**src/rtl/pipe_memory_access.sv**
```systemverilog
// pipe_memory_access: M-stage req/ack memory controller with stall, timeout and MEM/WB register
module pipe_memory_access #(
  parameter int DATA_WIDTH  = 32,
  parameter int WRITE_WIDTH = 5,
  parameter int TIMEOUT     = 16,
  parameter int CNT_WIDTH   = 8
) (
  input  logic                   clk,
  input  logic                   rst_n,
  input  logic                   regwritem,
  input  logic [1:0]             resultsrcm,
  input  logic                   memwritem,
  input  logic [DATA_WIDTH-1:0]  aluresultm,
  input  logic [DATA_WIDTH-1:0]  writedatam,
  input  logic [WRITE_WIDTH-1:0] rdm,
  input  logic [DATA_WIDTH-1:0]  pcplus4m,
  output logic                   memreq,
  output logic                   memwe,
  output logic [DATA_WIDTH-1:0]  memaddr,
  output logic [DATA_WIDTH-1:0]  memwdata,
  input  logic [DATA_WIDTH-1:0]  memrdata,
  input  logic                   memack,
  output logic                   stallm,
  output logic                   buserr,
  output logic                   regwritew,
  output logic [1:0]             resultsrcw,
  output logic [DATA_WIDTH-1:0]  aluresultw,
  output logic [DATA_WIDTH-1:0]  readdataw,
  output logic [WRITE_WIDTH-1:0] rdw,
  output logic [DATA_WIDTH-1:0]  pcplus4w
);
  typedef enum logic {IDLE, WAIT} state_t;
  state_t state, state_next;
  logic [CNT_WIDTH-1:0] cnt, cnt_next;
  logic access, load, expired, forced, done;
  // Bus drive, stall decision and next state; stall lasts until ack or forced completion
  always_comb begin
    load       = resultsrcm == 2'b01;
    access     = memwritem | load;
    expired    = (TIMEOUT != 0) && (cnt == CNT_WIDTH'(TIMEOUT));
    forced     = (state == WAIT) & ~memack & expired;
    memreq     = rst_n & ((state == WAIT) | access);
    memwe      = memreq & memwritem;
    memaddr    = aluresultm;
    memwdata   = writedatam;
    done       = (state == WAIT) ? (memack | expired) : (~access | memack);
    stallm     = rst_n & ~done;
    state_next = stallm ? WAIT : IDLE;
    cnt_next   = stallm ? cnt + 1'b1 : '0;
  end
  // FSM state, wait counter, sticky timeout flag and W-stage register with bubble insertion
  always_ff @(posedge clk) begin
    if (!rst_n) begin
      state      <= IDLE;
      cnt        <= '0;
      buserr     <= 1'b0;
      regwritew  <= 1'b0;
      resultsrcw <= 2'b00;
      aluresultw <= '0;
      readdataw  <= '0;
      rdw        <= '0;
      pcplus4w   <= '0;
    end else begin
      state <= state_next;
      cnt   <= cnt_next;
      if (forced) buserr <= 1'b1;
      if (stallm) begin
        regwritew  <= 1'b0;
        resultsrcw <= 2'b00;
      end else begin
        regwritew  <= regwritem;
        resultsrcw <= resultsrcm;
        aluresultw <= aluresultm;
        rdw        <= rdm;
        pcplus4w   <= pcplus4m;
        readdataw  <= (load & ~forced) ? memrdata : '0;
      end
    end
  end
endmodule

```
**config.mk**
```make
export PLATFORM = asap7
export DESIGN_NAME = pipe_memory_access
export DESIGN_NICKNAME = d
export VERILOG_FILES = /design/src/rtl/pipe_memory_access.sv
export SDC_FILE = /design/constraint.sdc
export NUM_CORES = 1
export LEC_CHECK = 0
export ABC_AREA = 1
export BUFFER_PORTS_ARGS = -buffer_cell BUFx3_ASAP7_75t_R
export CORE_MARGIN = 1
export CORE_UTILIZATION = 50
export CORNER = TC
export DETAILED_ROUTE_END_ITERATION = 8
export GPL_TIMING_DRIVEN = 1
export HOLD_SLACK_MARGIN = 8.0
export PLACE_DENSITY_LB_ADDON = 0.12
export SYNTH_ARGS = -nofsm -noshare
export SYNTH_HDL_FRONTEND = slang
export SYNTH_SLANG_ARGS = --single-unit
```
**constraint.sdc**
```tcl
# times in ps, capacitances in fF
create_clock -name clk -period 510 [get_ports clk]
set_input_delay 127.5 -clock clk [delete_from_list [all_inputs] [get_ports clk]]
set_output_delay 127.5 -clock clk [all_outputs]
set_load 2 [all_outputs]
```
==> results of run 1 <==
==> cell families (layout without fill, tap and decap cells) <==
kind of cell,count (synthesis),after routing,synth area share (%)
buffers and inverters,234,431,17.9
AND/OR/NAND/NOR,144,144,18.0
flip-flops,114,114,46.2
AO/OA/AOI/OAI,108,108,17.4
XOR/XNOR,2,2,0.446
==> routing by layer <==
layer,share of wire (%),track usage (%),vias up
M1,-,-,2069
M2,34,18.5,2499
M3,46,17.8,351
M4,12,4.74,185
M5,7.8,4.12,24
M6,0.42,0.430,0
M7,0,0,-
==> state kept, by name, summed over array words and instances (netlist names) <==
name,cells
aluresultw,32
regwritew,1
state,1
cnt,8
pcplus4w,32
resultsrcw,2
readdataw,32
rdw,5
buserr,1
==> per-stage QoR <==
step                      util [%]  cells  hold slack [ps]
after detailed placement      63.7    856             51.6
after global routing          67.5    887             52.5
final                         67.5    887             51.5
after floorplan                  -    602             50.2
after global placement        63.7    856             51.2
after CTS                     67.5    887             51.7
==> worst register-to-register path: stages, from the launching register on <==
cell and delay (ps):
DFFHQNx1 70, NAND2x1 26, NOR2x1 21, NAND3x2 31
AOI21x1 20, BUFx6f 33, NAND2x1 129, OAI21x1 18
==> final timing paths <==
path | from | to | slack [ps] | depth (start not counted)
worst max-delay path | cnt[5] | stallm | 107 | 6
worst min-delay path | aluresultw[11] | aluresultw[11] | 51 | 1
worst max register to register | cnt[5] | pcplus4w[18] | 149 | 7
worst min register to register | aluresultw[11] | aluresultw[11] | 51 | 1
==> cell type report <==
| class | count | area [um^2] |
|---|---|---|
| clock buffers | 31 | 5.35 |
| well taps | 88 | 2.57 |
| fillers | 754 | 46.1 |
| multi-input cells | 254 | 25.8 |
| inverters | 149 | 6.53 |
| flip-flops and latches | 114 | 33.2 |
| repair buffers | 251 | 22.1 |
==> synth_stat cells (all sizes together) <==
cell type and number:
AOI21 6, NAND2 115, XOR2 2, NAND3 2
OR3 1, OR2 1, AND3 5, AND2 7
OA21 2, BUF 85, INV 149, AO21 1
DFFHQN 114, OR4 1, OAI21 99, NOR2 12
==> power breakdown <==
group	switching [uW]	internal, uW
combinational	55.0	53.2
sequential	9.86	283
clock	102	207
total	167	543
==> summary.txt, run 1 <==
Finish
  • Design area: 95.6 um^2
  • Diode count: 0
  • Share of layout cells above drive strength 1: 37.2%
  • Area grow syn2layout: 33.0%
  • Commonest non-fill, non-tap cell in the layout: BUFx3
  • Nets: a little over 900
  • Most frequent cells in the layout: BUFx3 (248), INVx1 (148), NAND2x1 (114), DFFHQNx1 (114), OAI21x1 (99)

Global route
  • Gr usage total: a little under a tenth
  • Vias in the first global route: between 5000 and 6000
  • First-pass GRT wire length: 2330 um
  • Largest net degree at the start of global routing: 73
  • Grt total ovfl: 0

Clocking
  • TritonCTS clock tree: built
  • Setup Fix Bufs, Post-CTS: 0
  • Clock sink total: 114
  • Max Buffers Root-to-Sink: 2
  • Post_cts resized: 0
  • Cts bufs inserted: 17
  • Reg clk slew, reported paths: between 10 and 15 ps
  • Clock Latency Late Sink: between 80 and 90 ps
  • CTS root buf: BUFx4
  • Cts hold-fix bufs: 0
  • H-tree Lvls: 4

Timing
  • Final setup fails: 0
  • Worst Setup Slack, final: around 110 ps
  • Max Slew Vio Count: 0
  • Tcrit/Tclk final: between 70 and 80%
  • Hold Violations, Final: 0
  • Layout Skew: around 5 ps
  • RSZ-0062 raised after global routing: no
  • Final TNS setup: 0 ps
  • Tmin final: just over 400 ps
  • Max Freq: 2.48 GHz
  • Slew @ Worst Pin: 264 ps
  • Max-slew headroom: ~17%

Floorplanning
  • Die H: 14.0 um
  • Core Region: between 100 and 150 um^2
  • # IOs: roughly 310
  • Die area: ~200 um^2
  • Row count: 44
  • Die width: 14.0 um
  • Initial Util: between 50% and 60%

Worst setup path
  • Worst EP arrival: between 200 and 300 ps
  • Largest stage delay on the critical path: about 70 ps
  • Crit Path Category: register to primary output
  • CP Data Required Time: roughly 380 ps
  • Buf+Inv Stages, Crit Path: 2
  • Crit path cell chain: NAND2x1 > NOR2x1 > NAND3x2 > NAND2x2 > INVx2 > BUFx3
  • CP delay by family, top: simple AND/OR/NAND/NOR gates
  • CP max-delay cell: DFFHQNx1
  • Critical Path End Type: primary output
  • Startpoint Class: register
  • Crit Path Max Fanout: 5

Place
  • Post-DP HPWL: approximately 1200 um
  • Setup WS pre-CTS: roughly 120 ps
  • Placed instance area: 90.3 um^2
  • RD Place Congestion: roughly 0.56
  • Number of port buffers: ~250

Logic synthesis
  • Yosys top cell by area: DFFHQNx1
  • Post-synthesis register bit count: between 100 and 150
  • Area contributors post-synth: DFFHQNx1 (46%), OAI21x1 (16%), NAND2x1 (14%)
  • Post-Syn Nets: ~740
  • Avg Cell Area, Syn: approximately 0.12 um^2
  • Share of the synthesized area in the top cell type: around 46%
  • Post-Syn Instances: 602
  • Sequential area share after synthesis: between 40% and 50%
  • Mapped Area: roughly 70 um^2
  • Synth unique cells: 21
  • YS warnings: 1

Route
  • Number of routed nets with antenna violations: 0
  • # DRC: 0
  • Routed WL: between 1000 and 1500 um
  • Detailed Routing Iterations Pass 1: 2
  • M2 wire length: 492 um
  • M4 routed WL: between 150 and 200 um
  • Drt wl/cell: approximately 1.6 um
  • Detailed-routed wire length on M3: approximately 660 um
  • Initial DRC count: 74
  • Vias: between 5000 and 6000
  • Vias per inst: slightly below 6

Worst hold path
  • Hold WC Path Type: register to register

Power
  • Total power per unit cell area: around 7400 mW/mm^2
  • Total power: around 710 uW
  • Leakage: just over 0.09 uW
  • Worst IR Drop VDD: 2.53 mV

Job
  • MaxCap Viol Count: 0

Status
  • Outcome: completed
Note: power is estimated with default switching activity, not from simulation.
==> inputs of run 2 (changes only) <==
- ABC_AREA: 1 -> 0
- CORE_UTILIZATION: 50 -> 44
- clock period: 510 -> 400 ps (I/O delays scaled with it)
==> run 2 against run 1 <==
  * Count of clock-buffer cells in the layout decreased by 1
  * Sequential share of layout area increased by 4.2 points
  * Core utilization decreased by 5.0 points
  * Cell count decreased by 17%
  * Largest power group unchanged
  * Register-to-register slack got worse by 68 ps
==> summary.txt, run 2 <==
Power
  • Cell-internal power: 676 uW (was 543 uW)
  • Leakage: 0.0794 uW (was 0.0910 uW)
  • Total power: 863 uW (was 710 uW)
  • Psw: 187 uW (was 167 uW)
  • Comb power frac: 13.3% (was 15.3%)
  • Clock Power Share: 44.4% (was 43.5%)
  • Total power per unit cell area: 10100 mW/mm^2 (was 7420 mW/mm^2)
  • Worst IR Drop VDD: 3.68 mV (was 2.53 mV)
  • Sequential share of power: 42.3% (was 41.2%)
  • Sw frac: 21.7% (was 23.5%)

Route
  • Number of routed nets with antenna violations: 0 (unchanged)
  • Detailed Routing Iterations Pass 1: 4 (was 2)
  • Drt wl/cell: 1.95 um (was 1.63 um)
  • Vias per inst: 6.23 (was 5.78)
  • Initial DRC count: 97 (was 74)
  • Routed WL: 1430 um (was 1440 um)
  • # DRC: 0 (unchanged)
  • Vias: 4569 (was 5128)

Floorplanning
  • Row count: 43 (was 44)
  • Initial Util: 45.2% (was 50.7%)
  • Die H: 13.8 um (was 14.0 um)
  • # IOs: 312 (unchanged)
  • Die area: 192 um^2 (was 196 um^2)
  • Core Region: 137 um^2 (was 142 um^2)
  • Die width: 13.8 um (was 14.0 um)

Clocking
  • Clock Latency Late Sink: 81 ps (was 82 ps)
  • Post_cts resized: 0 (unchanged)
  • TritonCTS clock tree: built (unchanged)
  • H-tree Lvls: 4 (unchanged)
  • Reg clk slew, reported paths: 13 ps (about the same)
  • CTS root buf: BUFx4 (unchanged)
  • Cts bufs inserted: 17 (unchanged)
  • Max Buffers Root-to-Sink: 2 (unchanged)
  • Clock sink total: 114 (unchanged)

Timing
  • RSZ-0062 raised after global routing: no (unchanged)
  • Final TNS setup: 0 ps (unchanged)
  • Max Freq: ~2.6 GHz
  • Layout Skew: 4.33 ps (was 5.10 ps)
  • Max Slew Vio Count: 0 (unchanged)
  • Tmin final: 382 ps
  • Tcrit/Tclk final: 95.5%
  • Final setup fails: 0 (unchanged)
  • Slew @ Worst Pin: 178 ps (was 264 ps)
  • Max-slew headroom: 44.3% (was 17.5%)
  • Hold Violations, Final: 0 (unchanged)

Finish
  • Nets: 775 (was 927)
  • Commonest non-fill, non-tap cell in the layout: BUFx3 (unchanged)
  • Diode count: 0 (unchanged)
  • Share of layout cells above drive strength 1: 47.3% (was 37.2%)
  • Most frequent cells in the layout: BUFx3 (252), DFFHQNx1 (114), INVx1 (110) (was BUFx3 (248), INVx1 (148), NAND2x1 (114), DFFHQNx1 (114), OAI21x1 (99))
  • Fill cell count: 728 (was 754)
  • Multi-input gate area: 17.4 um^2 (was 25.8 um^2)
  • Register area: 33.2 um^2 (unchanged)
  • Area grow syn2layout: 38.2% (was 33.0%)
  • Largest regs: aluresultw (32), pcplus4w (32), readdataw (32) (unchanged)

Worst setup path
  • Startpoint Class: register (unchanged)
  • Critical Path End Type: primary output (unchanged)
  • Crit Path Category: register to primary output (unchanged)
  • Crit Path Max Fanout: 5 (unchanged)
  • Worst EP arrival: 282 ps (was 276 ps)
  • CP Data Required Time: 300 ps (was 383 ps)

Logic synthesis
  • Asr flop ratio synth: 0% (unchanged)
  • Yosys top cell by area: DFFHQNx1 (unchanged)
  • Sequential area share after synthesis: 53.8% (was 46.2%)
  • Synth unique cells: 22 (was 21)
  • Post-Syn Nets: 589 (was 742)
  • Top post-synthesis cells by count: DFFHQNx1 (114), INVx1 (110), AO22x1 (91) (was INVx1 (148), DFFHQNx1 (114), NAND2x1 (114))
  • Avg Cell Area, Syn: 0.138 um^2 (was 0.119 um^2)
  • Most frequent cell after synthesis: DFFHQNx1 (was INVx1)
  • Share of the synthesized area in the top cell type: 53.8% (was 46.2%)
  • Predominant post-synthesis flop cell: DFFHQNx1 (unchanged)
  • Mapped Area: 61.8 um^2 (was 71.9 um^2)
  • Post-Syn Instances: 449 (was 602)
  • Post-synthesis register bit count: 114 (unchanged)
  • Area contributors post-synth: DFFHQNx1 (54%), AO22x1 (19%), BUFx2 (9.9%) (was DFFHQNx1 (46%), OAI21x1 (16%), NAND2x1 (14%))
  • YS warnings: 1 (unchanged)

Global route
  • M4 track demand over resource: 4.93% (was 4.74%)
  • First-pass GRT wire length: 2160 um (was 2330 um)
  • Vias in the first global route: 4358 (was 5190)
  • Largest net degree at the start of global routing: 95 (was 73)
  • Top Usage Layer GRT: M2 (unchanged)
  • Gr usage total: 9.01% (was 9.23%)
  • Grt total ovfl: 0 (unchanged)
  • M2 usage: 18.6% (was 18.5%)
  • M3 Usage GRT: 14.9% (was 17.8%)

Job
  • MaxCap Viol Count: 0 (unchanged)

Place
  • RD Place Congestion: 0.564 (was 0.559)
  • Post-DP HPWL: 1090 um (was 1160 um)
  • Number of port buffers: 247 (unchanged)

Status
  • Outcome: completed (unchanged)

Worst hold path
  • Hold WC Path Type: primary input to register (was register to register)
==> run 2: cell count changes in the layout (fill, tap and decap cells not counted), moves of 3 or more <==
cell	before	now
OAI21x1	99	3
AOI211x1	0	3
OA211x2	0	3
BUFx3	248	252
AO22x2	0	7
NOR2x1	12	2
AO22x1	0	91
INVx1	148	110
AOI21x1	6	1
NAND2x1	114	6
==> run 2: repair_timing <==
item | 4_1_cts | 5_1_grt
setup endpoints to repair | 0 | 1
hold buffers | 0 | 0
setup buffers | 0 | 1
==> run 2: final timing paths <==
path          start            to  slack, ps  cells after the start
max          cnt[1]        stallm         18                      4
max reg2reg  cnt[1]  pcplus4w[15]         81                      7
min          rdm[3]        rdw[3]         37                      2
min reg2reg  cnt[7]        cnt[7]         59                      1
==> run 2: layout make-up <==
cell class / count / area share [%]
flip-flops and latches: 114 / 39.0
repair buffers: 253 / 26.0
inverters: 110 / 5.64
well taps: 86 / 2.94
clock inverters: 1 / 0.0854
multi-input cells: 139 / 20.4
clock buffers: 30 / 5.98
==> run 2: cell families after synthesis <==
family	count (synthesis)	synth area share, %
buffers and inverters	196	18.0
flip-flops	114	53.8
AO/OA/AOI/OAI	109	23.3
AND/OR/NAND/NOR	28	4.34
XOR/XNOR	2	0.519
==> run 2: per-stage QoR <==
stage	hold WS (ps)	utilization, %	cells	worst slack [ps]	cell area, um^2
floorplan	57.0	-	449	83.6	61.8
global placement	59.4	58.6	701	70.3	80.1
detailed placement	59.4	58.6	701	65.1	80.1
CTS	34.8	62.4	732	5.90	85.2
global route	31.3	62.4	733	7.16	85.3
finish	37.4	62.4	733	18.1	85.3
==> run 2: metal layers <==
layer	up-vias	wire length, um	part of all wire [%]
M1	1762	-	-
M2	2233	537	38
M3	356	582	41
M4	210	157	11
M5	8	153	11
M6	0	1	0.070
M7	-	0	0
==> run 2: power by group through the flow <==
stage / clock, uW / combinational (uW) / sequential, uW
floorplan: 0 / 63.5 / 374
global placement: 0 / 114 / 374
detailed placement: 0 / 115 / 374
CTS: 388 / 116 / 365
global route: 400 / 120 / 366
finish: 383 / 115 / 365
==> run 2: worst max-delay path, stage by stage, from the launching register on <==
cell and delay, ps:
DFFHQNx1 67, AND2x2 27, AND5x2 45, AOI211x1 30, BUFx3 31
==> inputs of run 3 (changes only) <==
- PLACE_DENSITY: unset -> 0.91
- PLACE_DENSITY_LB_ADDON: 0.12 -> unset
==> run 3 against run 2 <==
  * Core utilization is 0.16 points lower
  * Worst setup slack gained 4.3 ps
  * Largest cell class unchanged
  * Via count increased by 2.9%
  * Maximum frequency is 1.1% higher
  * Sequential share of layout area up 0.10 points
  * First-iteration DRC count is 24% lower
  * Die area is the same
==> summary.txt, run 3 (synthesis gave the netlist of run 2 again) <==
Place
  • Number of port buffers: 247 (unchanged)
  • RD Place Congestion: 0.579 (was 0.564)
  • Post-DP HPWL: 1150 um (was 1090 um)
  • Placed instance area: 79.9 um^2 (was 80.1 um^2)

Finish
  • Most frequent cells in the layout: BUFx3 (253), DFFHQNx1 (114), INVx1 (110) (was BUFx3 (252), DFFHQNx1 (114), INVx1 (110))
  • Final core utilization: 62.3% (was 62.4%)
  • Design area: 85.1 um^2 (was 85.3 um^2)
  • Share of layout cells above drive strength 1: 47.0% (was 47.3%)
  • Largest regs: aluresultw (32), pcplus4w (32), readdataw (32) (unchanged)
  • Nets: 775 (unchanged)
  • Commonest non-fill, non-tap cell in the layout: BUFx3 (unchanged)
  • Area grow syn2layout: 37.8% (was 38.2%)
  • Diode count: 0 (unchanged)

Clocking
  • Clock Latency Late Sink: 80 ps (was 81 ps)
  • Post_cts resized: 0 (unchanged)
  • Cts bufs inserted: 17 (unchanged)
  • Reg clk slew, reported paths: 13 ps (about the same)
  • CTS root buf: BUFx4 (unchanged)
  • Max Buffers Root-to-Sink: 2 (unchanged)
  • TritonCTS clock tree: built (unchanged)
  • Setup Fix Bufs, Post-CTS: 0 (unchanged)
  • Cts hold-fix bufs: 0 (unchanged)
  • H-tree Lvls: 4 (unchanged)
  • Clock sink total: 114 (unchanged)

Power
  • Total power per unit cell area: 10100 mW/mm^2 (about the same)
  • Sw frac: 21.8% (was 21.7%)
  • Clock Power Share: 43.8% (was 44.4%)
  • Psw: 187 uW (about the same)
  • Leakage: 0.0791 uW (was 0.0794 uW)
  • Sequential share of power: 42.7% (was 42.3%)
  • Worst IR Drop VDD: 4.82 mV (was 3.68 mV)
  • Comb power frac: 13.5% (was 13.3%)
  • Cell-internal power: 670 uW (was 676 uW)

Worst setup path
  • Worst EP arrival: 278 ps (was 282 ps)
  • Largest stage delay on the critical path: 68 ps (was 67 ps)
  • Buf+Inv Stages, Crit Path: 1 (unchanged)
  • CP max-delay cell: DFFHQNx1 (unchanged)
  • Startpoint Class: register (unchanged)
  • Crit Path Category: register to primary output (unchanged)
  • Critical Path End Type: primary output (unchanged)
  • Crit Path Max Fanout: 5 (unchanged)
  • CP Data Required Time: 300 ps (about the same)
  • Crit path cell chain: AND2x2 > AND5x2 > AOI211x1 > BUFx3 (unchanged)
  • CP delay by family, top: simple AND/OR/NAND/NOR gates (unchanged)

Route
  • Drt wl/cell: 2.00 um (was 1.95 um)
  • # DRC: 0 (unchanged)
  • Number of routed nets with antenna violations: 0 (unchanged)
  • Initial DRC count: 74 (was 97)
  • Routed WL: 1460 um (was 1430 um)
  • Vias per inst: 6.44 (was 6.23)
  • Detailed Routing Iterations Pass 1: 4 (unchanged)
  • Vias: 4703 (was 4569)

Floorplanning
  • Die area: 192 um^2 (unchanged)
  • Core Region: 137 um^2 (unchanged)
  • # IOs: 312 (unchanged)
  • Die H: 13.8 um (unchanged)
  • Die width: 13.8 um (unchanged)
  • Initial Util: 45.2% (unchanged)
  • Row count: 43 (unchanged)

Timing
  • Tmin final: 378 ps (was 382 ps)
  • RSZ-0062 raised after global routing: no (unchanged)
  • Slew @ Worst Pin: 171 ps (was 178 ps)
  • Final TNS setup: 0 ps (unchanged)
  • Final setup fails: 0 (unchanged)
  • Layout Skew: 4.52 ps (was 4.33 ps)
  • Max Slew Vio Count: 0 (unchanged)
  • Hold Violations, Final: 0 (unchanged)
  • Max-slew headroom: 46.5% (was 44.3%)
  • Tcrit/Tclk final: 94.4% (was 95.5%)
  • Max Freq: 2.65 GHz (was 2.62 GHz)

Worst hold path
  • Hold WC Path Type: primary input to register (unchanged)

Global route
  • Gr usage total: 9.20% (was 9.01%)
  • Vias in the first global route: 4583 (was 4358)
  • Grt total ovfl: 0 (unchanged)
  • First-pass GRT wire length: 2250 um (was 2160 um)
  • Largest net degree at the start of global routing: 73 (was 95)

Job
  • MaxCap Viol Count: 0 (unchanged)

Status
  • Outcome: completed (unchanged)
run 3: cell types whose count changed in the layout (fill, tap and decap cells not counted), sizes merged:
cell	previous run	this run
BUF	283	279
INV	111	112
run 3: per-stage QoR:
step	worst slack [ps]	total power [uW]	hold slack, ps	instances
floorplan	83.6	437	57.0	449
global placement	50.2	487	59.3	700
detailed placement	42.9	489	60.3	700
CTS	11.9	861	35.5	728
global route	10.6	878	32.1	730
finish	22.4	857	37.9	730
run 3: area by class of cell:
cell class | instances | area [um^2]
timing repair buffer | 253 | 22.1
multi-input combinational | 139 | 17.4
clock buffer | 26 | 4.87
tap | 86 | 2.51
clock inverter | 2 | 0.146
inverter | 110 | 4.81
fill | 598 | 51.6
sequential | 114 | 33.2
run 3: power groups by stage:
stage / registers [uW] / logic [uW] / clock network (uW)
4_1_cts: 366 / 115 / 380
2_1_floorplan: 374 / 63.5 / 0
5_1_grt: 366 / 121 / 391
6_report: 366 / 115 / 376
3_3_place_gp: 374 / 113 / 0
3_5_place_dp: 375 / 115 / 0
run 3: final timing paths:
kind         cells after the start            to  slack (ps)   startpoint
max                              4        stallm          22       cnt[1]
min                              2   pcplus4w[6]          38  pcplus4m[6]
max reg2reg                      7  pcplus4w[15]          61       cnt[1]
min reg2reg                      1        cnt[7]          60       cnt[7]
run 3: metal layers:
metal / part of all wire (%) / up-vias / global-route usage, % / wire length, um
M7: 0 / - / 0 / 0
M6: 0.48 / 0 / 0.493 / 7
M5: 8.1 / 20 / 5.21 / 118
M4: 14 / 182 / 4.54 / 203
M3: 43 / 418 / 16.2 / 622
M2: 35 / 2324 / 19.5 / 508
M1: - / 1759 / - / -
